File: config.mk
export PLATFORM = ihp-sg13g2
export DESIGN_NAME = record_meter_ctrl
export DESIGN_NICKNAME = d
export VERILOG_FILES = /design/src/rtl/record_meter_pkg.sv /design/src/rtl/record_meter_ctrl_peak_level_detector.sv /design/src/rtl/record_meter_ctrl.sv
export SDC_FILE = /design/constraint.sdc
export NUM_CORES = 1
export LEC_CHECK = 0
export BUFFER_PORTS_ARGS = -buffer_cell sg13g2_buf_4
export CAP_MARGIN = 20
export CELL_PAD_IN_SITES_DETAIL_PLACEMENT = 1
export CELL_PAD_IN_SITES_GLOBAL_PLACEMENT = 1
export CORE_MARGIN = 20
export CORE_UTILIZATION = 40
export DETAILED_ROUTE_END_ITERATION = 6
export GPL_TIMING_DRIVEN = 0
export PLACE_DENSITY = 0.76
export SLEW_MARGIN = 30
export SYNTH_ARGS = -nofsm -noshare
export SYNTH_HDL_FRONTEND = slang
export SYNTH_HIERARCHICAL = 1
export SYNTH_SLANG_ARGS = --single-unit
File: constraint.sdc
create_clock -name clk -period 2.56 [get_ports clk]
set_clock_uncertainty 0.05 [all_clocks]
set_input_delay 0 -clock clk [delete_from_list [all_inputs] [get_ports clk]]
set_output_delay 0 -clock clk [all_outputs]
set_load 0.01 [all_outputs]
File: src/rtl/record_meter_pkg.sv
// Shared types and sizes for the recording-screen volume meter controller.
package record_meter_pkg;

   typedef enum logic [1:0] {
      IDLE   = 2'd0,
      RECORD = 2'd1,
      HOLD   = 2'd2,
      DECAY  = 2'd3
   } state_t;

   localparam int NUM_BARS  = 16;
   localparam int LEVEL_W   = 5;
   localparam int MIC_W     = 12;
   localparam int MAX_LEVEL = 16;

   typedef logic [LEVEL_W-1:0] volume_t [NUM_BARS-1:0];

endpackage

File: src/rtl/record_meter_ctrl_peak_level_detector.sv
// Per-window peak magnitude tracker; presents the bar level of max(peak, current sample).
module peak_level_detector
   import record_meter_pkg::*;
#(
   parameter int MIC_MID     = 2048,
   parameter int LEVEL_SHIFT = 7
) (
   input  logic               clk,
   input  logic               reset,
   input  logic [MIC_W-1:0]   mic_sample,
   input  logic               sample_valid,
   input  logic               clear,
   output logic [LEVEL_W-1:0] level
);

   localparam logic signed [MIC_W:0] MID_S = (MIC_W+1)'(MIC_MID);

   logic [MIC_W-1:0] mag_p0;
   logic [MIC_W-1:0] max_p0;
   logic [MIC_W-1:0] peak_p1;

   // Distance from the zero-signal midpoint; 0 maps to 2048, which still fits 12 bits.
   function automatic logic [MIC_W-1:0] abs_mag(input logic [MIC_W-1:0] s);
      logic signed [MIC_W:0] diff;
      logic signed [MIC_W:0] neg;
      diff = $signed({1'b0, s}) - MID_S;
      neg  = -diff;
      return diff[MIC_W] ? neg[MIC_W-1:0] : diff[MIC_W-1:0];
   endfunction

   function automatic logic [LEVEL_W-1:0] sat_level(input logic [MIC_W-1:0] m);
      logic [MIC_W-1:0] s;
      s = m >> LEVEL_SHIFT;
      return (s > MIC_W'(MAX_LEVEL)) ? LEVEL_W'(MAX_LEVEL) : s[LEVEL_W-1:0];
   endfunction

   // Stage 0: combinational magnitude and running max
   always_comb begin
      mag_p0 = sample_valid ? abs_mag(mic_sample) : '0;
      max_p0 = (mag_p0 > peak_p1) ? mag_p0 : peak_p1;
      level  = sat_level(max_p0);
   end

   // Stage 1: registered window peak
   always_ff @(posedge clk) begin
      if (reset || clear) begin
         peak_p1 <= '0;
      end else if (sample_valid) begin
         peak_p1 <= max_p0;
      end
   end

endmodule

File: src/rtl/record_meter_ctrl.sv
// Recording-screen meter sequencer: windows the mic stream into bar levels and scrolls/holds/decays a 16-bar history.
module record_meter_ctrl
   import record_meter_pkg::*;
#(
   parameter int SAMPLES_PER_BAR = 2000,
   parameter int HOLD_WINDOWS    = 10,
   parameter int MIC_MID         = 2048,
   parameter int LEVEL_SHIFT     = 7
) (
   input  logic               clk,
   input  logic               reset,
   input  logic [MIC_W-1:0]   mic_sample,
   input  logic               sample_valid,
   input  logic               speak_btn,
   output logic [LEVEL_W-1:0] volume [NUM_BARS-1:0],
   output logic [1:0]         state,
   output logic               window_tick
);

   localparam int CNT_W  = (SAMPLES_PER_BAR > 1) ? $clog2(SAMPLES_PER_BAR) : 1;
   localparam int HOLD_W = (HOLD_WINDOWS > 1) ? $clog2(HOLD_WINDOWS) : 1;
   localparam logic [CNT_W-1:0]  CNT_LAST  = CNT_W'(SAMPLES_PER_BAR - 1);
   localparam logic [HOLD_W-1:0] HOLD_LAST = HOLD_W'(HOLD_WINDOWS - 1);

   state_t             fsm_state;
   state_t             fsm_next;
   logic [CNT_W-1:0]   cnt;
   logic [CNT_W-1:0]   cnt_next;
   logic [HOLD_W-1:0]  hold_cnt;
   logic [HOLD_W-1:0]  hold_next;
   volume_t            vol_q;
   volume_t            vol_next;
   logic               tick_q;
   logic               tick_next;
   logic               peak_clear;
   logic               win_done;
   logic               bars_low;
   logic [LEVEL_W-1:0] level;

   peak_level_detector #(
      .MIC_MID     (MIC_MID),
      .LEVEL_SHIFT (LEVEL_SHIFT)
   ) u_peak (
      .clk          (clk),
      .reset        (reset),
      .mic_sample   (mic_sample),
      .sample_valid (sample_valid),
      .clear        (peak_clear),
      .level        (level)
   );

   assign win_done = sample_valid && (cnt == CNT_LAST);

   // True when the next decay step empties the whole history.
   always_comb begin
      bars_low = 1'b1;
      for (int i = 0; i < NUM_BARS; i++) begin
         if (vol_q[i] > LEVEL_W'(1)) begin
            bars_low = 1'b0;
         end
      end
   end

   always_comb begin
      fsm_next   = fsm_state;
      cnt_next   = cnt;
      hold_next  = hold_cnt;
      vol_next   = vol_q;
      tick_next  = 1'b0;
      peak_clear = 1'b0;

      case (fsm_state)
         IDLE: begin
            cnt_next   = '0;
            hold_next  = '0;
            peak_clear = 1'b1;
            for (int i = 0; i < NUM_BARS; i++) begin
               vol_next[i] = '0;
            end
            if (speak_btn) begin
               fsm_next = RECORD;
            end
         end

         RECORD: begin
            // Release wins over any coincident sample; the partial window is dropped.
            if (!speak_btn) begin
               fsm_next   = HOLD;
               cnt_next   = '0;
               hold_next  = '0;
               peak_clear = 1'b1;
            end else if (sample_valid) begin
               if (win_done) begin
                  for (int i = 0; i < NUM_BARS-1; i++) begin
                     vol_next[i] = vol_q[i+1];
                  end
                  vol_next[NUM_BARS-1] = level;
                  cnt_next   = '0;
                  tick_next  = 1'b1;
                  peak_clear = 1'b1;
               end else begin
                  cnt_next = cnt + 1'b1;
               end
            end
         end

         HOLD, DECAY: begin
            // A press restarts recording from an empty history.
            if (speak_btn) begin
               fsm_next   = RECORD;
               cnt_next   = '0;
               hold_next  = '0;
               peak_clear = 1'b1;
               for (int i = 0; i < NUM_BARS; i++) begin
                  vol_next[i] = '0;
               end
            end else if (sample_valid) begin
               if (win_done) begin
                  cnt_next   = '0;
                  tick_next  = 1'b1;
                  peak_clear = 1'b1;
                  if (fsm_state == HOLD) begin
                     if (hold_cnt == HOLD_LAST) begin
                        hold_next = '0;
                        fsm_next  = DECAY;
                     end else begin
                        hold_next = hold_cnt + 1'b1;
                     end
                  end else begin
                     for (int i = 0; i < NUM_BARS; i++) begin
                        vol_next[i] = (vol_q[i] != '0) ? vol_q[i] - 1'b1 : '0;
                     end
                     if (bars_low) begin
                        fsm_next = IDLE;
                     end
                  end
               end else begin
                  cnt_next = cnt + 1'b1;
               end
            end
         end
      endcase
   end

   always_ff @(posedge clk) begin
      if (reset) begin
         fsm_state <= IDLE;
         cnt       <= '0;
         hold_cnt  <= '0;
         tick_q    <= 1'b0;
         for (int i = 0; i < NUM_BARS; i++) begin
            vol_q[i] <= '0;
         end
      end else begin
         fsm_state <= fsm_next;
         cnt       <= cnt_next;
         hold_cnt  <= hold_next;
         tick_q    <= tick_next;
         vol_q     <= vol_next;
      end
   end

   assign volume      = vol_q;
   assign state       = fsm_state;
   assign window_tick = tick_q;

endmodule

==> flow_summary.json, run 1 <==
{
  "crit_top_cell": "o21ai_1",
  "synth_top_area_share_pct": 36.61,
  "yosysTopAreaCell": "dfrbpq_1",
  "fin_crit_sh_pct": 92.78,
  "slowest_stage": "dlygate4sd3_1",
  "setup.worst_path.class": "in -> reg",
  "cts.path.max_buffers": 2,
  "via_per_inst": 6.909,
  "layout_commonest_cell": "buf_1",
  "vdd_drop_max_mv": 5.153,
  "fp.dieH_um": 231.8,
  "drc": 0,
  "ff_latch_area_um2": 5389,
  "grt_overflow_total": 0,
  "leakage_nw": 1069,
  "fin_crit_ps": 2375,
  "io_buffers": 91,
  "grt_pass1_vias": 9560,
  "startpoint": "mic_sample[7]",
  "worstHoldPathType": "in -> reg",
  "fillers": 2643,
  "htree_levels": 4,
  "ys_seq_area_share_pct": 36.61,
  "critPathMaxFanout": 8,
  "grt_pass1_wl_um": 75280,
  "timing.fmax_mhz": 421.0,
  "worst_pin_slew_ps": 396.0,
  "worstPathCellList": "dlygate4sd3_1 > buf_2 > buf_1 > or4_1 > nor3_2 > nand2_1 > xnor2_1 > and4_1 > nand3_1 > or2_1 > buf_4 > buf_1 > and2_1 > o21ai_1 > nand2_1 > o21ai_1 > o21ai_1 > a21oi_1",
  "clock-sinks": 110,
  "gp_congestion": 0.5414,
  "drv_cap": 0,
  "total_power_w": 0.004306,
  "ant_nets": 0,
  "drive_gt1_share_pct": 10.63,
  "fp.dieW_um": 231.8,
  "cts_tree": "done",
  "syn-cell-area_um2": 14720,
  "first_pass_iters": 5,
  "cellPowerDensity_nw_per_um2": 234.0,
  "area_growth_syn_to_layout_pct": 25.06,
  "pin_count": 99,
  "drt-total-wl_um": 51340,
  "routedWlPerCell_um": 36.39,
  "coreArea_um2": 36200,
  "cts_buffers": 17,
  "grt_max_degree": 17,
  "antennaDiodeCount": 0,
  "min_from": "mic_sample[3]",
  "avgSynthCellArea_um2": 13.48,
  "synthCells": 1092,
  "rows": 50,
  "finalSetupViolCount": 0,
  "clkLatencyLatePin_ps": 310,
  "synth-seq-cells": 110,
  "ff2ff_path_depth": 12,
  "dp.final_hpwl_um": 41190,
  "maxSlewViolCount": 0,
  "timing.rr.start": "state[1]",
  "critPathArrivalTime_ps": 2500,
  "grt_antenna_before_repair": 0,
  "yosys-top-cells-area": "dfrbpq_1 (37%), o21ai_1 (8.9%), a21oi_1 (7.6%), nand3_1 (6.2%), buf_1 (4.0%)",
  "outcome": "finished with violations",
  "via_count": 9749,
  "startpoint_type": "primary input",
  "clk_pin_slew_worst_paths_ps": 30,
  "placed_area_um2": 17480,
  "mostFrequentLayoutCells": "buf_1 (175), o21ai_1 (144), a21oi_1 (123)",
  "synth_warnings": 4,
  "crit_path_max_incr_delay_ps": 360,
  "start_util_pct": 40.66,
  "relSlewSlack_pct": 84.21,
  "synth_cell_types": 37,
  "drt_iter0_drc": 633,
  "violations": "fanout limit",
  "well_tap_count": 0,
  "grt_usage_pct": 12.42,
  "rsz0062_at_grt": "no",
  "cts-root-buf": "buf_8",
  "dieArea_um2": 53740,
  "stdcell_area_um2": 18410,
  "hold_viol": 0,
  "required_ps": 2690,
  "nets": 1427,
  "multi_input_area_um2": 8274,
  "fanout_violations": 1,
  "min_path_cells": 5,
  "endpoint_kind": "flip-flop"
}
-- repair_timing --
item	in CTS	in global routing
resized for setup	0	2
hold endpoints to repair	12	0
hold buffers	8	0
setup buffers	0	2
setup endpoints to repair	0	4
-- layer usage --
metal | vias to the layer above | global-route usage, % | wire length [um]
Metal3 | 500 | 19.86 | 23150
Metal2 | 4627 | 29.93 | 23740
Metal4 | 15 | 1.075 | 4285
Metal1 | 4607 | - | -
Metal5 | - | 0.02552 | 174
-- metrics by stage --
stage / setup TNS, ps / utilization [%] / worst slack [ps] / hold slack, ps / cells
after floorplan: 0 / - / 753.0 / 86.10 / 1200
final: 0 / 50.85 / 184.7 / 33.56 / 1411
after detailed placement: -628.7 / 48.30 / -192.8 / 142.4 / 1382
after global routing: 0 / 50.85 / 20.96 / 34.30 / 1411
after CTS: 0 / 50.76 / 131.1 / 15.78 / 1409
after global placement: 0 / 46.48 / 314.7 / 142.4 / 1291
-- final timing paths --
path / endpoint / slack, ps
worst max-delay path: volume[78] / 180
worst min-delay path: u_peak/peak_p1[3] / 30
worst max register to register: volume[27] / 270
worst min register to register: u_peak/peak_p1[3] / 270
-- critical path: cells and delay by family --
| kind | cells | cell delay [ps] |
|---|---|---|
| AOI/OAI and AO/OA | 4 | 320 |
| xor gates and xnor gates | 1 | 110 |
| buffers and inverters | 5 | 830 |
| and+or+nand+nor | 8 | 1230 |
-- flip-flops by register name, indices dropped and copies added (netlist names) --
signal	cells
volume	80
state	2
cnt	11
u_peak/peak_p1	12
window_tick	1
hold_cnt	4
-- cell type report --
| type | count | area share, % |
|---|---|---|
| sequential | 110 | 29.28 |
| multi-input combinational | 851 | 44.95 |
| timing repair buffer | 192 | 11.55 |
| buffer | 110 | 5.195 |
| inverter | 19 | 0.5619 |
| tie | 110 | 4.337 |
| clock buffer | 17 | 4.071 |
| clock inverter | 2 | 0.05914 |
-- kinds of logic (layout without fill, tap and decap cells) --
| group | count (synthesis) | in the layout | share of synthesized area, % |
|---|---|---|---|
| xor gates and xnor gates | 26 | 26 | 2.564 |
| other | 2 | 110 | 0.09862 |
| muxes | 2 | 2 | 0.2466 |
| DFF | 110 | 110 | 36.61 |
| AOI/OAI and AO/OA | 320 | 320 | 21.06 |
| buffers and inverters | 129 | 340 | 7.200 |
| and+or+nand+nor | 503 | 503 | 32.21 |
-- cells in the mapped netlist --
cell type  count
a21oi_1      123
or4_2          1
xnor2_1       18
buf_8          4
or4_1         21
dfrbpq_1     110
a22oi_1       21
buf_4          9
a21oi_2        1
and4_1         7
a221oi_1      23
nor2_2         2
inv_1         19
buf_2         15
nor2_1        61
nand3b_1       4
nor3_1        59
or2_1         24
or3_1          6
tiehi          2
nand2_2        1
nand4_1       54
and3_1         2
nand2_1       75
nand3_1      100
xor2_1         8
or3_2          1
nor3_2         1
buf_1         82
a21o_1         8
and2_1        14
mux2_1         2
nor4_1        23
nor4_2         5
o21ai_1      144
nor2b_1       17
nand2b_1      25
-- power breakdown --
group / internal [W] / switching, W
logic: 0.000154 / 0.000292
clock network: 0.000940 / 0.000544
registers: 0.00235 / 0.0000242
Power figures use the tool's default switching activity.
==> inputs of run 2 (changes only) <==
--- a/config.mk
+++ b/config.mk
@@ -9,10 +9,12 @@
 export CAP_MARGIN = 20
 export CELL_PAD_IN_SITES_DETAIL_PLACEMENT = 1
 export CELL_PAD_IN_SITES_GLOBAL_PLACEMENT = 1
-export CORE_MARGIN = 20
+export CORE_MARGIN = 30
 export CORE_UTILIZATION = 40
+export CTS_BUF_LIST = sg13g2_buf_8
 export DETAILED_ROUTE_END_ITERATION = 6
 export GPL_TIMING_DRIVEN = 0
+export MAX_ROUTING_LAYER = Metal4
 export PLACE_DENSITY = 0.76
 export SLEW_MARGIN = 30
 export SYNTH_ARGS = -nofsm -noshare
==> flow_summary.json, run 2 (synthesis results as in run 1) <==
{
  "outcome": "finished with violations",
  "violations": "fanout limit",
  "routedWlPerCell_um": 37.03,
  "via_per_inst": 6.961,
  "antennaDiodeCount": 0,
  "worstPathCellList": "dlygate4sd3_1 > buf_2 > buf_1 > nor4_2 > a21oi_1 > mux2_1 > nor4_2 > and4_1 > nand3_1 > or2_1 > buf_4 > buf_1 > and2_1 > o21ai_1 > nand2_1 > o21ai_1 > o21ai_1 > a21oi_1",
  "mostFrequentLayoutCells": "buf_1 (178), o21ai_1 (144), a21oi_1 (123)",
  "crit_top_cell": "o21ai_1",
  "timing.fmax_mhz": 411.6,
  "first_pass_iters": 5,
  "critPathArrivalTime_ps": 2480,
  "gp_congestion": 0.6683,
  "metal4WireLength_um": 3969,
  "fp.dieW_um": 251.8,
  "startpoint_type": "primary input",
  "drc": 0,
  "cellPowerDensity_nw_per_um2": 208.2,
  "drt-total-wl_um": 52250,
  "relSlewSlack_pct": 83.54,
  "vdd_drop_max_mv": 7.064,
  "setup.worst_path.class": "in -> reg",
  "critPathMaxFanout": 8,
  "startpoint": "mic_sample[7]",
  "final_cells": 1411,
  "pin_count": 99,
  "well_tap_count": 0,
  "hold_viol": 0,
  "route.top_layer_used": "Metal4",
  "fin_crit_sh_pct": 94.91,
  "drt_iter0_drc": 830,
  "min_from": "mic_sample[1]",
  "grt_antenna_before_repair": 0,
  "fin_crit_ps": 2430,
  "clock-sinks": 110,
  "dp.final_hpwl_um": 42260,
  "worstHoldPathType": "in -> reg",
  "grt_max_degree": 17,
  "endpoint_kind": "flip-flop",
  "ant_nets": 0,
  "crit_path_max_incr_delay_ps": 360,
  "nets": 1427,
  "grt_pass1_wl_um": 76840,
  "clkLatencyLatePin_ps": 240,
  "grt_overflow_total": 0,
  "cts_tree": "done",
  "critPathBufInv": 5,
  "layout_commonest_cell": "buf_1",
  "io_buffers": 91,
  "largest_reg_flops": 80,
  "leakage_nw": 1082,
  "area_growth_syn_to_layout_pct": 22.51,
  "cts-root-buf": "buf_8",
  "dpl.cell_count": 1382,
  "wl_metal3_um": 23420,
  "cts_buffers": 17,
  "worst_pin_slew_ps": 412.7,
  "metal2Wirelength_um": 24860,
  "final_core_util_pct": 49.81,
  "drv_cap": 0,
  "clk_pin_slew_worst_paths_ps": 40,
  "pre_cts_ws_ps": -157.6,
  "timing.rr.start": "u_peak/peak_p1[9]",
  "fp.dieH_um": 251.8,
  "cts.path.max_buffers": 2,
  "slowest_stage": "dlygate4sd3_1",
  "via_count": 9822,
  "total_power_w": 0.003755,
  "htree_levels": 4,
  "finalSetupViolCount": 0,
  "crit_family": "simple AND/OR/NAND/NOR gates",
  "fin_ws_ps": 130.4,
  "dieArea_um2": 63410,
  "required_ps": 2610,
  "rsz0062_at_grt": "no",
  "start_util_pct": 40.66,
  "grt_usage_pct": 15.05,
  "grt_pass1_vias": 9767,
  "rows": 50,
  "drive_gt1_share_pct": 10.63,
  "maxSlewViolCount": 0,
  "fanout_violations": 1,
  "coreArea_um2": 36200,
  "hold_slack_ps": 69.99
}
[run 2: tightest hold or removal path, stage by stage]
cell and delay [ps]:
buf_8 60, xnor2_1 80, nor2_1 50, nand3_1 50
a21oi_1 70
[run 2: final cells by class]
type | count | area (um2)
clock inverter | 2 | 10.89
inverter | 19 | 103.4
timing repair buffer | 192 | 2099
fill | 2664 | 18170
tie | 110 | 798.3
buffer | 110 | 956.2
clock buffer | 17 | 401.0
multi-input combinational | 851 | 8274
sequential | 110 | 5389
[run 2: worst paths after layout]
check / endpoint / slack, ps / cells past startpoint
max: volume[78] / 130 / 18
min: u_peak/peak_p1[1] / 70 / 5
max reg2reg: volume[78] / 260 / 17
min reg2reg: u_peak/peak_p1[3] / 280 / 2
[run 2: layer usage]
layer | global-route usage (%) | up-vias
Metal5 | - | -
Metal4 | 0.8235 | 0
Metal3 | 17.26 | 495
Metal2 | 26.46 | 4723
Metal1 | - | 4604
[run 2: per-stage QoR]
step	TNS, ps	area, um2
after floorplan	0	15500
after global placement	0	16820
after detailed placement	-378.4	17480
after CTS	0	17980
after global routing	0	18030
final	0	18030
[run 2: report_power, final]
| group | switching, W | internal, W |
|---|---|---|
| Clock | 0.000453 | 0.000488 |
| Combinational | 0.000289 | 0.000152 |
| Sequential | 0.0000242 | 0.00235 |
[run 2: timing repair]
| action | CTS | global route |
|---|---|---|
| hold buffers | 5 | 0 |
| gates resized for setup | 0 | 2 |
| setup buffers | 0 | 5 |
| setup endpoints to repair | 0 | 4 |
| endpoints found under the hold margin | 9 | 0 |
==> inputs of run 3 (changes only) <==
--- a/config.mk
+++ b/config.mk
@@ -5,7 +5,7 @@
 export SDC_FILE = /design/constraint.sdc
 export NUM_CORES = 1
 export LEC_CHECK = 0
-export BUFFER_PORTS_ARGS = -buffer_cell sg13g2_buf_4
+export BUFFER_PORTS_ARGS = -buffer_cell sg13g2_buf_2
 export CAP_MARGIN = 20
 export CELL_PAD_IN_SITES_DETAIL_PLACEMENT = 1
 export CELL_PAD_IN_SITES_GLOBAL_PLACEMENT = 1
==> flow_summary.json, run 3 (synthesis results as in run 1) <==
{
  "outcome": "finished with violations",
  "violations": "fanout limit",
  "timing.fmax_mhz": 418.2,
  "gp_congestion": 0.6636,
  "rsz0062_at_grt": "no",
  "mostFrequentLayoutCells": "buf_1 (177), o21ai_1 (144), a21oi_1 (122)",
  "largest_reg_flops": 80,
  "ff2ff_path_depth": 17,
  "drive_gt1_share_pct": 10.77,
  "timing.rr.start": "u_peak/peak_p1[9]",
  "antennaDiodeCount": 0,
  "well_tap_count": 0,
  "r2r_end": "volume[78]",
  "ant_nets": 0,
  "slowest_stage": "a221oi_1",
  "vdd_drop_max_mv": 4.063,
  "start_util_pct": 40.66,
  "htree_levels": 4,
  "endpoint_kind": "flip-flop",
  "grt_antenna_before_repair": 0,
  "wl_metal3_um": 23600,
  "drv_cap": 0,
  "fp.dieW_um": 251.8,
  "metal4WireLength_um": 4281,
  "cellPowerDensity_nw_per_um2": 214.2,
  "cts.path.max_buffers": 2,
  "hold_viol": 0,
  "worstHoldPathType": "in -> reg",
  "pre_cts_ws_ps": -197.1,
  "startpoint": "mic_sample[0]",
  "fillers": 2741,
  "dieArea_um2": 63410,
  "routedWlPerCell_um": 37.14,
  "startpoint_type": "primary input",
  "fin_ws_ps": 168.5,
  "worst_pin_slew_ps": 436.0,
  "ff_latch_area_um2": 5389,
  "total_power_w": 0.003757,
  "via_per_inst": 6.987,
  "route.top_layer_used": "Metal4",
  "critPathMaxFanout": 8,
  "intPower_w": 0.002978,
  "io_buffers": 91,
  "maxSlewViolCount": 0,
  "leakage_nw": 1089,
  "pin_count": 99,
  "grt_pass1_vias": 9734,
  "min_path_cells": 5,
  "rows": 50,
  "placed_area_um2": 16990,
  "seqPwrFrac_pct": 63.1,
  "first_pass_iters": 5,
  "critPathArrivalTime_ps": 2450,
  "relSlewSlack_pct": 82.61,
  "final_core_util_pct": 48.47,
  "grt_pass1_wl_um": 76240,
  "fanout_violations": 1,
  "cts_buffers": 17,
  "fin_crit_sh_pct": 93.42,
  "cts_tree": "done",
  "drt_iter0_drc": 862,
  "fp.dieH_um": 251.8,
  "fin_crit_ps": 2391,
  "required_ps": 2620,
  "min_to": "u_peak/peak_p1[1]",
  "hold_slack_ps": 26.79,
  "finalSetupViolCount": 0,
  "clock-sinks": 110,
  "p_comb_share_pct": 11.6,
  "setup.worst_path.class": "in -> reg",
  "metal2Wirelength_um": 24530,
  "layout_commonest_cell": "buf_1",
  "power_switching_w": 0.0007783,
  "clk_pin_slew_worst_paths_ps": 40,
  "multi_input_area_um2": 8279,
  "dp.final_hpwl_um": 42100,
  "crit_path_max_incr_delay_ps": 280,
  "stdcell_area_um2": 17540,
  "grt_max_degree": 17,
  "clkLatencyLatePin_ps": 250,
  "pwr-share-clk_pct": 25.3,
  "drc": 0,
  "r2r_setup_slack_ps": 250,
  "via_count": 9859,
  "grt_overflow_total": 0,
  "cts-root-buf": "buf_8",
  "grt_usage_pct": 15.00,
  "worstPathCellList": "buf_8 > buf_1 > nor4_2 > buf_8 > buf_1 > nand3_1 > a21o_1 > a221oi_1 > nand3_1 > or2_1 > buf_4 > buf_1 > and2_1 > o21ai_1 > nand2_1 > o21ai_1 > o21ai_1 > a21oi_1",
  "coreArea_um2": 36200,
  "area_growth_syn_to_layout_pct": 19.19,
  "drt-total-wl_um": 52410,
  "min_from": "mic_sample[1]",
  "nets": 1427,
  "sw_frac_of_total_pct": 20.71
}
## run 3: routing by layer
layer	up-vias	track usage (%)
Metal5	-	-
Metal4	0	1.322
Metal3	526	17.17
Metal2	4725	25.92
Metal1	4608	-
## run 3: how the worst max path moves through the flow
stage                             to  slack (ps)  cells after the start
after floorplan           volume[78]         750                     15
after global placement    volume[78]         310                     15
after detailed placement  volume[78]        -200                     18
after CTS                 volume[78]          80                     18
after global routing      volume[78]         0.8                     18
final                     volume[78]         170                     18
## run 3: area by class of cell
class | count | area share, %
Timing Repair Buffer | 192 | 9.153
Multi-Input combinational cell | 851 | 47.19
Inverter | 19 | 0.5895
Tie cell | 110 | 4.551
Buffer | 110 | 5.450
Clock buffer | 17 | 2.286
Clock inverter | 2 | 0.06205
Sequential cell | 110 | 30.72
## run 3: worst max-delay path: cells and delay by family
family | cells | cell delay [ps]
AOI/OAI and AO/OA | 6 | 760
buffers and inverters | 6 | 730
and+or+nand+nor | 6 | 950
## run 3: power groups by stage
stage               registers, W  clock network (W)  logic, W
finish                   0.00237           0.000951  0.000436
global route             0.00237            0.00102  0.000473
CTS                      0.00237           0.000965  0.000422
detailed placement       0.00240                  0  0.000415
global placement         0.00240                  0  0.000379
floorplan                0.00239                  0  0.000256
## run 3: per-stage QoR
step	setup TNS, ps	cells
2_1_floorplan	0	1200
3_3_place_gp	0	1291
3_5_place_dp	-573.3	1382
4_1_cts	0	1406
5_1_grt	0	1411
6_report	0	1411
## run 3: repair_timing
action,4_1_cts,5_1_grt
setup buffers,0,5
gates resized for setup,0,4
hold endpoints to repair,8,0
setup endpoints to repair,0,4
hold buffers,5,0
